$ cat src/rtl/seg7_scan_pkg.sv
// Shared definitions for the seg7_scan display controller.
//   state_t   : scan controller states (off, digit lit, inter-digit gap)
//   SEG_OFF   : segment pattern for a dark digit
//   cnt_width : bit width needed to count down from max(a, b)-1 to 0
package seg7_scan_pkg;

  typedef enum logic [1:0] {
    S_OFF,
    S_SHOW,
    S_GAP
  } state_t;

  localparam logic [7:0] SEG_OFF = 8'h00;

  // Counters load with (n-1), so $clog2(n) bits are enough; a zero-width
  // counter is not legal, so the floor is one bit.
  function automatic int cnt_width(input int a, input int b);
    int m;
    m = (a > b) ? a : b;
    return (m <= 2) ? 1 : $clog2(m);
  endfunction

endpackage

$ cat src/rtl/seg7_scan_if.sv
// Register-side bus of the seg7_scan controller.
//   en       : scan enable, low forces the display off
//   load     : one-cycle strobe capturing value/dp_in/blank_in
//   value    : NUM_DIGITS hex nibbles, digit 0 in the low nibble
//   dp_in    : decimal point per digit
//   blank_in : per-digit force-dark mask
// master = CPU/IO register side, slave = scan controller.
interface seg7_scan_if #(
  parameter int NUM_DIGITS = 4
);

  logic                    en;
  logic                    load;
  logic [4*NUM_DIGITS-1:0] value;
  logic [NUM_DIGITS-1:0]   dp_in;
  logic [NUM_DIGITS-1:0]   blank_in;

  modport master (output en, load, value, dp_in, blank_in);
  modport slave  (input  en, load, value, dp_in, blank_in);

endinterface

$ cat src/rtl/seg7_scan_seg7.sv
// Hex-to-7-segment decoder shared by all scanned digits.
//   nibble : hex digit 0..F
//   segs   : segments a..g on bits 6..0, active-high
module seg7_scan_seg7 (
  input  logic [3:0] nibble,
  output logic [6:0] segs
);

  // Pure lookup of the glyph for each hex digit; lowercase b and d are used
  // so they cannot be confused with 8 and 0.
  always_comb begin
    segs = 7'b000_0000;
    case (nibble)
      4'h0: segs = 7'b111_1110;
      4'h1: segs = 7'b011_0000;
      4'h2: segs = 7'b110_1101;
      4'h3: segs = 7'b111_1001;
      4'h4: segs = 7'b011_0011;
      4'h5: segs = 7'b101_1011;
      4'h6: segs = 7'b101_1111;
      4'h7: segs = 7'b111_0000;
      4'h8: segs = 7'b111_1111;
      4'h9: segs = 7'b111_1011;
      4'ha: segs = 7'b111_0111;
      4'hb: segs = 7'b001_1111;
      4'hc: segs = 7'b100_1110;
      4'hd: segs = 7'b011_1101;
      4'he: segs = 7'b100_1111;
      4'hf: segs = 7'b100_0111;
      default: segs = 7'b000_0000;
    endcase
  end

endmodule

$ cat src/rtl/seg7_scan.sv
// Time-multiplexed scan controller for NUM_DIGITS 7-segment digits.
//   clk        : system clock, rising edge
//   rst_n      : asynchronous active-low reset
//   bus        : register-side interface (en, load, value, dp_in, blank_in)
//   seg        : segments a..g,dp on bits 7..0, active-high
//   dig        : one-hot digit enable, active-high
//   frame_done : high during the final cycle of each frame
// Each digit is lit for DWELL cycles then dark for GAP cycles. New values
// are held in a pending buffer and only reach the display at frame
// boundaries so a frame never mixes old and new digits.
module seg7_scan
  import seg7_scan_pkg::*;
#(
  parameter int NUM_DIGITS  = 4,
  parameter int DWELL       = 1000,
  parameter int GAP         = 16,
  parameter int LZ_SUPPRESS = 0
) (
  input  logic                  clk,
  input  logic                  rst_n,
  seg7_scan_if.slave            bus,
  output logic [7:0]            seg,
  output logic [NUM_DIGITS-1:0] dig,
  output logic                  frame_done
);

  localparam int CW = cnt_width(DWELL, GAP);
  localparam int IW = cnt_width(NUM_DIGITS, 1);
  localparam logic [CW-1:0] DWELL_LD = CW'(DWELL - 1);
  localparam logic [CW-1:0] GAP_LD   = CW'((GAP > 0) ? GAP - 1 : 0);
  localparam logic [IW-1:0] LAST_IDX = IW'(NUM_DIGITS - 1);

  state_t                  state, state_nx;
  logic [IW-1:0]           idx, idx_nx;
  logic [CW-1:0]           cnt, cnt_nx;
  logic                    advance, wrap, abort;

  logic [4*NUM_DIGITS-1:0] act_value, pend_value;
  logic [NUM_DIGITS-1:0]   act_dp, pend_dp;
  logic [NUM_DIGITS-1:0]   act_blank, pend_blank;
  logic                    pend_valid;

  logic [NUM_DIGITS-1:0]   lz_mask;
  logic                    zeros_above;
  logic [3:0]              cur_nib;
  logic [6:0]              cur_segs;
  logic                    digit_dark;

  // State register: state, digit index and dwell/gap down-counter.
  always_ff @(posedge clk or negedge rst_n) begin
    if (!rst_n) begin
      state <= S_OFF;
      idx   <= '0;
      cnt   <= '0;
    end else begin
      state <= state_nx;
      idx   <= idx_nx;
      cnt   <= cnt_nx;
    end
  end

  // Next-state logic. Dropping en from a running state always returns to
  // OFF at digit 0. "advance" moves to the next digit's SHOW; when it
  // leaves the last digit it is the frame boundary (wrap). With GAP = 0
  // SHOW advances directly and the GAP state is never entered.
  always_comb begin
    state_nx = state;
    idx_nx   = idx;
    cnt_nx   = cnt;
    advance  = 1'b0;
    wrap     = 1'b0;
    abort    = 1'b0;
    case (state)
      S_OFF: begin
        if (bus.en) begin
          state_nx = S_SHOW;
          idx_nx   = '0;
          cnt_nx   = DWELL_LD;
        end
      end
      S_SHOW: begin
        if (!bus.en)
          abort = 1'b1;
        else if (cnt != '0)
          cnt_nx = cnt - CW'(1);
        else if (GAP > 0) begin
          state_nx = S_GAP;
          cnt_nx   = GAP_LD;
        end else
          advance = 1'b1;
      end
      S_GAP: begin
        if (!bus.en)
          abort = 1'b1;
        else if (cnt != '0)
          cnt_nx = cnt - CW'(1);
        else
          advance = 1'b1;
      end
      default: state_nx = S_OFF;
    endcase
    if (advance) begin
      state_nx = S_SHOW;
      cnt_nx   = DWELL_LD;
      if (idx == LAST_IDX) begin
        idx_nx = '0;
        wrap   = 1'b1;
      end else
        idx_nx = idx + IW'(1);
    end
    if (abort) begin
      state_nx = S_OFF;
      idx_nx   = '0;
      cnt_nx   = '0;
    end
  end

  // Display data. While off, loads go straight to the active set. While
  // scanning they are parked in pending, and pending is committed at the
  // frame boundary or when scanning is aborted. A load arriving on the
  // commit edge itself wins over pending so it is not lost.
  always_ff @(posedge clk or negedge rst_n) begin
    if (!rst_n) begin
      act_value  <= '0;
      act_dp     <= '0;
      act_blank  <= '0;
      pend_value <= '0;
      pend_dp    <= '0;
      pend_blank <= '0;
      pend_valid <= 1'b0;
    end else if (state == S_OFF) begin
      if (bus.load) begin
        act_value <= bus.value;
        act_dp    <= bus.dp_in;
        act_blank <= bus.blank_in;
      end
    end else if (wrap || abort) begin
      if (bus.load) begin
        act_value <= bus.value;
        act_dp    <= bus.dp_in;
        act_blank <= bus.blank_in;
      end else if (pend_valid) begin
        act_value <= pend_value;
        act_dp    <= pend_dp;
        act_blank <= pend_blank;
      end
      pend_valid <= 1'b0;
    end else if (bus.load) begin
      pend_value <= bus.value;
      pend_dp    <= bus.dp_in;
      pend_blank <= bus.blank_in;
      pend_valid <= 1'b1;
    end
  end

  // Leading-zero mask: walking down from the top digit, a digit is dark
  // while every nibble from it upward is zero. Digit 0 is always shown.
  always_comb begin
    lz_mask     = '0;
    zeros_above = 1'b1;
    for (int i = NUM_DIGITS - 1; i >= 0; i--) begin
      zeros_above = zeros_above & (act_value[4*i +: 4] == 4'h0);
      if (LZ_SUPPRESS != 0 && i > 0)
        lz_mask[i] = zeros_above;
    end
  end

  assign cur_nib = act_value[4*idx +: 4];

  seg7_scan_seg7 u_dec (
    .nibble (cur_nib),
    .segs   (cur_segs)
  );

  // Outputs decode only registered state, so the pins never glitch on
  // input activity. A dark digit still gets its digit enable so the scan
  // timing seen on the pins is unchanged. frame_done marks the last cycle
  // of the last digit (its last GAP cycle, or last SHOW cycle when GAP = 0).
  always_comb begin
    seg        = SEG_OFF;
    dig        = '0;
    digit_dark = act_blank[idx] | lz_mask[idx];
    if (state == S_SHOW) begin
      dig = NUM_DIGITS'(1) << idx;
      if (!digit_dark)
        seg = {cur_segs, act_dp[idx]};
    end
    frame_done = (idx == LAST_IDX) && (cnt == '0) &&
                 ((GAP > 0) ? (state == S_GAP) : (state == S_SHOW));
  end

endmodule

$ cat src/flat_wrapper.sv
// flat-port wrapper written by rule: the top's interface ports become plain ports
module seg7_scan_flat import seg7_scan_pkg::*;
#(
  parameter int NUM_DIGITS  = 4,
  parameter int DWELL       = 1000,
  parameter int GAP         = 16,
  parameter int LZ_SUPPRESS = 0
)
  (clk, rst_n, seg, dig, frame_done, bus_en, bus_load, bus_value, bus_dp_in, bus_blank_in);
  seg7_scan_if #(.NUM_DIGITS(NUM_DIGITS)) bus_i ();
  input  logic clk;
  input  logic rst_n;
  output logic [7:0] seg;
  output logic [NUM_DIGITS-1:0] dig;
  output logic frame_done;
  input wire logic [$bits(bus_i.en)-1:0] bus_en;
  input wire logic [$bits(bus_i.load)-1:0] bus_load;
  input wire logic [$bits(bus_i.value)-1:0] bus_value;
  input wire logic [$bits(bus_i.dp_in)-1:0] bus_dp_in;
  input wire logic [$bits(bus_i.blank_in)-1:0] bus_blank_in;
  assign bus_i.en = bus_en;
  assign bus_i.load = bus_load;
  assign bus_i.value = bus_value;
  assign bus_i.dp_in = bus_dp_in;
  assign bus_i.blank_in = bus_blank_in;
  seg7_scan #(.NUM_DIGITS(NUM_DIGITS), .DWELL(DWELL), .GAP(GAP), .LZ_SUPPRESS(LZ_SUPPRESS)) u_core (.clk(clk), .rst_n(rst_n), .bus(bus_i), .seg(seg), .dig(dig), .frame_done(frame_done));
endmodule
$ cat config.mk
export PLATFORM = asap7
export DESIGN_NAME = seg7_scan_flat
export DESIGN_NICKNAME = d
export VERILOG_FILES = /design/src/rtl/seg7_scan_pkg.sv /design/src/rtl/seg7_scan_if.sv /design/src/rtl/seg7_scan_seg7.sv /design/src/rtl/seg7_scan.sv /design/src/flat_wrapper.sv
export SDC_FILE = /design/constraint.sdc
export NUM_CORES = 1
export LEC_CHECK = 0
export ABC_CLOCK_PERIOD_IN_PS = 549
export BUFFER_PORTS_ARGS = -buffer_cell BUFx4_ASAP7_75t_R
export CAP_MARGIN = 40
export CORE_ASPECT_RATIO = 1.25
export CORE_MARGIN = 3
export CORE_UTILIZATION = 40
export CORNER = BC
export DETAILED_ROUTE_END_ITERATION = 8
export GPL_TIMING_DRIVEN = 0
export HOLD_SLACK_MARGIN = 5.0
export SYNTH_ARGS = -nofsm -noshare
export SYNTH_HDL_FRONTEND = slang
export SYNTH_SLANG_ARGS = --single-unit
$ cat constraint.sdc
# times in ps, capacitances in fF
create_clock -name clk -period 549 [get_ports clk]
set_input_delay 109.8 -clock clk [delete_from_list [all_inputs] [get_ports clk]]
set_output_delay 109.8 -clock clk [all_outputs]
set_load 3 [all_outputs]
==> results of run 1 <==
## metrics by stage
step | util (%) | hold WS, ps | instances | instance area [um^2]
final | 49.2 | 38.0 | 612 | 70.3
after global routing | 49.2 | 39.0 | 612 | 70.3
after CTS | 49.2 | 38.3 | 612 | 70.3
after detailed placement | 48.0 | 38.0 | 597 | 68.5
after global placement | 48.0 | 37.7 | 597 | 68.5
after floorplan | - | 36.4 | 460 | 61.7
## synthesized netlist by cell type (2+ instances only)
cell type / n / share of area (%)
OR3x1: 9 / 1.3
AO22x1: 2 / 0.44
AOI211x1: 5 / 1.5
AO211x2: 7 / 2.8
AND3x1: 16 / 2.4
OR4x1: 7 / 1.2
NAND2x1: 63 / 9.3
BUFx3: 7 / 1.0
OR2x2: 3 / 0.44
BUFx2: 18 / 2.2
OAI21x1: 3 / 0.59
INVx1: 18 / 1.3
DFFASRHQNx1: 63 / 40
BUFx12f: 2 / 0.89
AO221x1: 2 / 0.49
AND2x2: 24 / 3.6
AOI21x1: 4 / 0.79
OA211x2: 35 / 6.9
NOR2x1: 7 / 1.0
AND5x1: 2 / 0.40
AOI22x1: 26 / 6.4
OA21x2: 33 / 5.7
AND4x1: 5 / 0.87
NAND3x2: 2 / 0.99
AO21x1: 20 / 3.0
## report_power, final
part	internal, mW	leakage [nW]	switching, mW
Combinational	0.0776	26.9	0.0744
Sequential	0.184	7.61	0.0253
Clock	0.0718	1.38	0.0641
Total	0.334	35.8	0.164
## registers in the layout, indices dropped and copies added, names as in the netlist, 2 cells and up
register and flops:
u_core.act_dp 4, u_core.state 2, u_core.act_value 16, u_core.act_blank 4
u_core.pend_value 16, u_core.cnt 10, u_core.pend_blank 4, u_core.idx 2
u_core.pend_dp 4
## worst register-to-register path, stage by stage, from the launching register on
cell and delay, ps:
DFFASRHQNx1 58, AND5x2 41, AND3x1 24, AO21x1 20
BUFx3 26, BUFx3 27, OA21x2 19
## area by class of cell
cell class,instances,share of cell area (%)
timing repair buffer,39,5.66
multi-input combinational,287,45.0
clock inverter,2,0.228
tie,63,3.92
inverter,19,1.20
sequential,63,34.0
clock buffer,13,2.24
tap,98,4.07
buffer,28,3.69
## how the worst min path moves through the flow
stage | from | end | cells past startpoint
CTS | u_core.act_blank[0]$_DFFE_PN0P_ | u_core.act_blank[0]$_DFFE_PN0P_ | 1
finish | u_core.act_blank[0]$_DFFE_PN0P_ | u_core.act_blank[0]$_DFFE_PN0P_ | 1
global route | u_core.act_blank[0]$_DFFE_PN0P_ | u_core.act_blank[0]$_DFFE_PN0P_ | 1
floorplan | u_core.act_blank[0]$_DFFE_PN0P_ | u_core.act_blank[0]$_DFFE_PN0P_ | 1
global placement | u_core.act_blank[1]$_DFFE_PN0P_ | u_core.act_blank[1]$_DFFE_PN0P_ | 1
detailed placement | u_core.act_blank[0]$_DFFE_PN0P_ | u_core.act_blank[0]$_DFFE_PN0P_ | 1
## kinds of logic after synthesis
group | after synthesis | synth area share (%)
and+or+nand+nor | 143 | 23.0
AOI/OAI and AO/OA | 142 | 30.1
buffers and inverters | 47 | 5.83
other | 1 | 0.0741
adders and majority gates | 1 | 0.222
xor gates and xnor gates | 1 | 0.272
DFF | 63 | 40.5
## metal layers
| metal | share of wire (%) | wire, um | vias to the layer above | track usage, % |
|---|---|---|---|---|
| M2 | 39 | 502 | 2416 | 10.1 |
| M1 | - | - | 1604 | - |
| M3 | 49 | 633 | 158 | 9.27 |
| M4 | 8.5 | 109 | 26 | 1.84 |
| M5 | 3.2 | 41 | 0 | 1.57 |
| M6 | 0 | 0 | 0 | 0 |
| M7 | 0 | 0 | - | 0 |
==> reports/results.txt, run 1 <==
Post-DP HPWL: 979 um
Worst Path Arrival: 273 ps
outcome: complete, no violations
IO Pins: 41
drt total wl: 1290 um
1st-iter DRT viols: 115
pwr dens: 7080 nW/um^2
DR DRC count: 0
Core Box Area: 143 um^2
gr usage total: 4.69%
Mapped Avg Cell Area: 0.148 um^2
Gate Count Post-Synth: 398
most frequent cells in the layout: 63 x NAND2x1, 63 x DFFASRHQNx1, 63 x TIEHIx1
count of input and output buffers: 39
hold_buf cts: 0
worst setup margin: 166 ps
Reg2Reg Setup Slack: 321 ps
Reg2Reg Capture Point: u_core.pend_value[3]$_DFFE_PN0P_
fmax: 2610 MHz
worst-case reg-to-reg path depth: 6
GR Overflow Total: 0
final slew viol count: 0
FFs w/ async S/R, synth: 100%
root buffer cell: BUFx4
post-CTS setup buffers: 0
endpoint class of the critical path: primary output
RSZ-0062 raised after global routing: no
H-tree Lvls: 3
synth warn: 1
# fillers: 786
Worst Path Buf+Inv: 3
Crit. path cell count: 7
post-synthesis sequential area ratio: 40.5%
synth unique cells: 40
final setup fails: 0
Crit. Startpoint: u_core.idx[0]$_DFFE_PN0P_
top_reg_cell synth: DFFASRHQNx1
vias in the first global route: 3966
largest net degree at the start of global routing: 64
final setup skew: 3.65 ps
P_leak: 35.8 nW
FF+latch count, synth: 63
DRT antenna net count: 0
CTS buffer count: 9
Multi-input gate area: 31.6 um^2
Die ar.: 330 um^2
vias: 4204
Vias/cell: 6.87
Die W: 16.9 um
first-pass GRT wire length: 2050 um
TritonCTS clock tree: done
Final nets: 538
Peak VDD IR: 1.65 mV
antenna cells: 0
TNS Setup: 0 ps
total power: 497 uW
Required @ worst endpoint: 439 ps
period utilisation layout: 69.7%
crit path to: seg[4]
endpoints failing hold: 0
CTS-repair resized insts: 0
Mapped Area: 59.0 um^2
clock latency on the worst-skew pair: 47 ps
Reg area: 23.9 um^2
gpl congestion: 0.540
relative slew slack: 49.7%
Layout area overhead: 19.1%
critical path's top delay family: simple AND/OR/NAND/NOR gates
# rows: 49
max_cap viols: 0
Clock Path Buffers: 2
Critical Path Fanout Max: 10
hold crit path type: reg2reg
worst slack, placed: 217 ps
Critical-path top delay cell: DFFASRHQNx1
Starting Density: 41.3%
Tmin final: 383 ps
Detailed Routing Iterations Pass 1: 3
crit start category: flip-flop
clock sink total: 63
proportion of layout cells with a drive suffix above 1: 37.9%
Clock transition at path regs: 17 ps
reg2reg start: u_core.cnt[3]$_DFFE_PN0P_
CP max stage delay: 50 ps
routed len/inst: 2.10 um
worst path cell trace: INVx2 > BUFx2 > AO21x1 > OR2x2 > AND4x1 > AND5x1 > BUFx4
slew of the pin with the lowest slew margin: 161 ps
kind of critical path: reg2out
Die H: 19.6 um
No activity file was read; power rests on OpenSTA's default activity.
==> run 2, diff against run 1 <==
--- a/config.mk
+++ b/config.mk
@@ -5,7 +5,8 @@
 export SDC_FILE = /design/constraint.sdc
 export NUM_CORES = 1
 export LEC_CHECK = 0
-export ABC_CLOCK_PERIOD_IN_PS = 549
+export ABC_AREA = 1
+export ABC_CLOCK_PERIOD_IN_PS = 360
 export BUFFER_PORTS_ARGS = -buffer_cell BUFx4_ASAP7_75t_R
 export CAP_MARGIN = 40
 export CORE_ASPECT_RATIO = 1.25
==> constraint.sdc (replaced) <==
# times in ps, capacitances in fF
create_clock -name clk -period 360 [get_ports clk]
set_input_delay 72 -clock clk [delete_from_list [all_inputs] [get_ports clk]]
set_output_delay 72 -clock clk [all_outputs]
set_load 3 [all_outputs]
==> run 2 against run 1 <==
Sequential power is 45% higher; critical path type unchanged; non-clock buffer count is 1 lower; synthesized cell count is 22% higher.
==> reports/results.txt, run 2 <==
Mapped Area: 61.6 um^2
final setup fails: 0
1st-iter DRT viols: 77
hold_buf cts: 0
kind of critical path: reg2out
# fillers: 854
fmax: 2880 MHz
top flop regs: u_core.act_value: 16 flops, u_core.pend_value: 16 flops, u_core.cnt: 10 flops
Multi-input gate area: 32.8 um^2
max_cap viols: 0
outcome: complete, no violations
post-synthesis sequential area ratio: 38.8%
Final nets: 635
worst hold stages: 1
Worst Path Arrival: 275 ps
endpoints failing hold: 0
largest net degree at the start of global routing: 64
reg2reg start: u_core.cnt[0]$_DFFE_PN0P_
TNS Setup: 0 ps
gr usage total: 4.36%
top_reg_cell synth: DFFASRHQNx1
Yosys top cell area share: 38.8%
Starting Density: 41.2%
Die H: 19.9 um
pwr dens: 10600 nW/um^2
DR DRC count: 0
Reg area: 23.9 um^2
drt total wl: 1180 um
DRT antenna net count: 0
RSZ-0062 raised after global routing: no
IO Pins: 41
first-pass GRT wire length: 1910 um
Tmin final: 347 ps
period utilisation layout: 96.3%
proportion of layout cells with a drive suffix above 1: 24.1%
Clock Path Buffers: 2
Critical Path Fanout Max: 7
clock latency on the worst-skew pair: 46 ps
most frequent cells after synthesis: 108 x NAND2x1, 76 x INVx1, 72 x NOR2x1, 63 x DFFASRHQNx1, 34 x AOI21x1
Required @ worst endpoint: 288 ps
worst-case reg-to-reg path depth: 10
FFs w/ async S/R, synth: 100%
Mapped Avg Cell Area: 0.127 um^2
CTS buffer count: 9
Clock transition at path regs: 15 ps
worst hold endpoint: u_core.pend_valid$_DFFE_PN0P_
Core Box Area: 149 um^2
routed len/inst: 1.67 um
TritonCTS clock tree: done
root buffer cell: BUFx4
most common cell after layout, fill and taps aside: NAND2x1
antenna cells: 0
H-tree Lvls: 3
Vias/cell: 5.73
synth warn: 1
Reg2Reg Capture Point: u_core.act_value[10]$_DFFE_PN0P_
most frequent cell after synthesis: NAND2x1
Die ar.: 340 um^2
GR Overflow Total: 0
gpl congestion: 0.529
count of input and output buffers: 39
most frequent cells in the layout: 107 x NAND2x1, 75 x INVx1, 69 x NOR2x1
Die W: 17.1 um
relative slew slack: 48.4%
Layout area overhead: 20.1%
Cell Area, Placed: 71.2 um^2
clock sink total: 63
slew of the pin with the lowest slew margin: 165 ps
worst hold path startpoint: u_core.pend_valid$_DFFE_PN0P_
Reg2Reg Setup Slack: 96 ps
endpoint class of the critical path: primary output
vias in the first global route: 3897
Crit. Startpoint: u_core.idx[0]$_DFFE_PN0P_
P_leak: 37.2 nW
synth unique cells: 30
leading post-synthesis cells by cell area: DFFASRHQNx1 39%, NAND2x1 15%, NOR2x1 10%
vias: 4073
post-route cell area: 74.0 um^2
final setup skew: 2.64 ps
Synth area leader: DFFASRHQNx1
Detailed Routing Iterations Pass 1: 4
crit start category: flip-flop
Post-DP HPWL: 926 um
Peak VDD IR: 4.00 mV
Gate Count Post-Synth: 486
FF+latch count, synth: 63
final slew viol count: 0
# rows: 50
hold crit path type: reg2reg
-- run 2: changes by cell type after synthesis, sizes merged, moves of 7 or more --
cell,change
AOI22,-21
INV,+59
NOR2,+68
AND2,-12
NAND2,+51
OAI21,+9
AO211,-7
OA211,-34
OR3,-9
AND3,-14
OR4,-7
BUF,-10
AOI21,+30
-- run 2: through the flow --
step | utilization [%] | setup slack [ps] | hold slack (ps) | power, mW | std cells
floorplan | - | 75.4 | 36.3 | 0.538 | 548
global placement | 47.6 | 40.8 | 37.4 | 0.586 | 687
detailed placement | 47.6 | 38.3 | 38.0 | 0.588 | 687
CTS | 49.1 | 0.00350 | 38.2 | 0.787 | 706
global route | 49.5 | 0.958 | 40.0 | 0.815 | 711
finish | 49.5 | 13.3 | 38.6 | 0.783 | 711
-- run 2: layout make-up --
cell class	count	share of cell area, %
tap	100	3.94
timing repair buffer	48	6.44
buffer	18	2.31
multi-input combinational	326	44.4
clock buffer	15	2.19
sequential	63	32.3
tie	63	3.72
inverter	78	4.73
-- run 2: routing by layer --
metal	GRT usage, %	routed length [um]
M2	9.31	451
M3	8.33	577
M4	1.46	81
M5	2.23	74
M6	0	0
M7	0	0
-- run 2: worst max path at each step --
stage                     slack (ps)      to
after global placement            41  seg[2]
after CTS                      0.003  seg[2]
after global routing               1  seg[4]
after detailed placement          38  seg[2]
final                             13  seg[4]
after floorplan                   75  seg[7]
-- run 2: repair_timing --
item                                    4_1_cts  5_1_grt
endpoints found under the setup margin        6        6
resized for setup                             4        4
setup buffers                                 4        5
pin swaps                                     0        3
-- run 2: where the power goes --
part,internal (mW),switching [mW]
Clock,0.105,0.0888
Sequential,0.277,0.0262
Combinational,0.117,0.169
-- run 2: cell families (layout without fill, tap and decap cells) --
kind of cell | after synthesis | count (layout) | synth area share [%]
and+or+nand+nor | 210 | 210 | 31.3
AOI/OAI and AO/OA | 112 | 112 | 20.4
buffers and inverters | 96 | 159 | 8.40
DFF | 63 | 63 | 38.8
xor gates and xnor gates | 4 | 4 | 1.04
other | 1 | 63 | 0.0710
-- run 2: critical path, stage by stage (launching register included) --
cell	delay, ps
DFFASRHQNx1	40
BUFx3	21
INVx1	17
NOR2x2	15
BUFx3	16
AO22x1	21
AOI21x1	13
INVx1	16
AO21x1	24
AOI21x1	12
NOR2x1	10
BUFx4	21
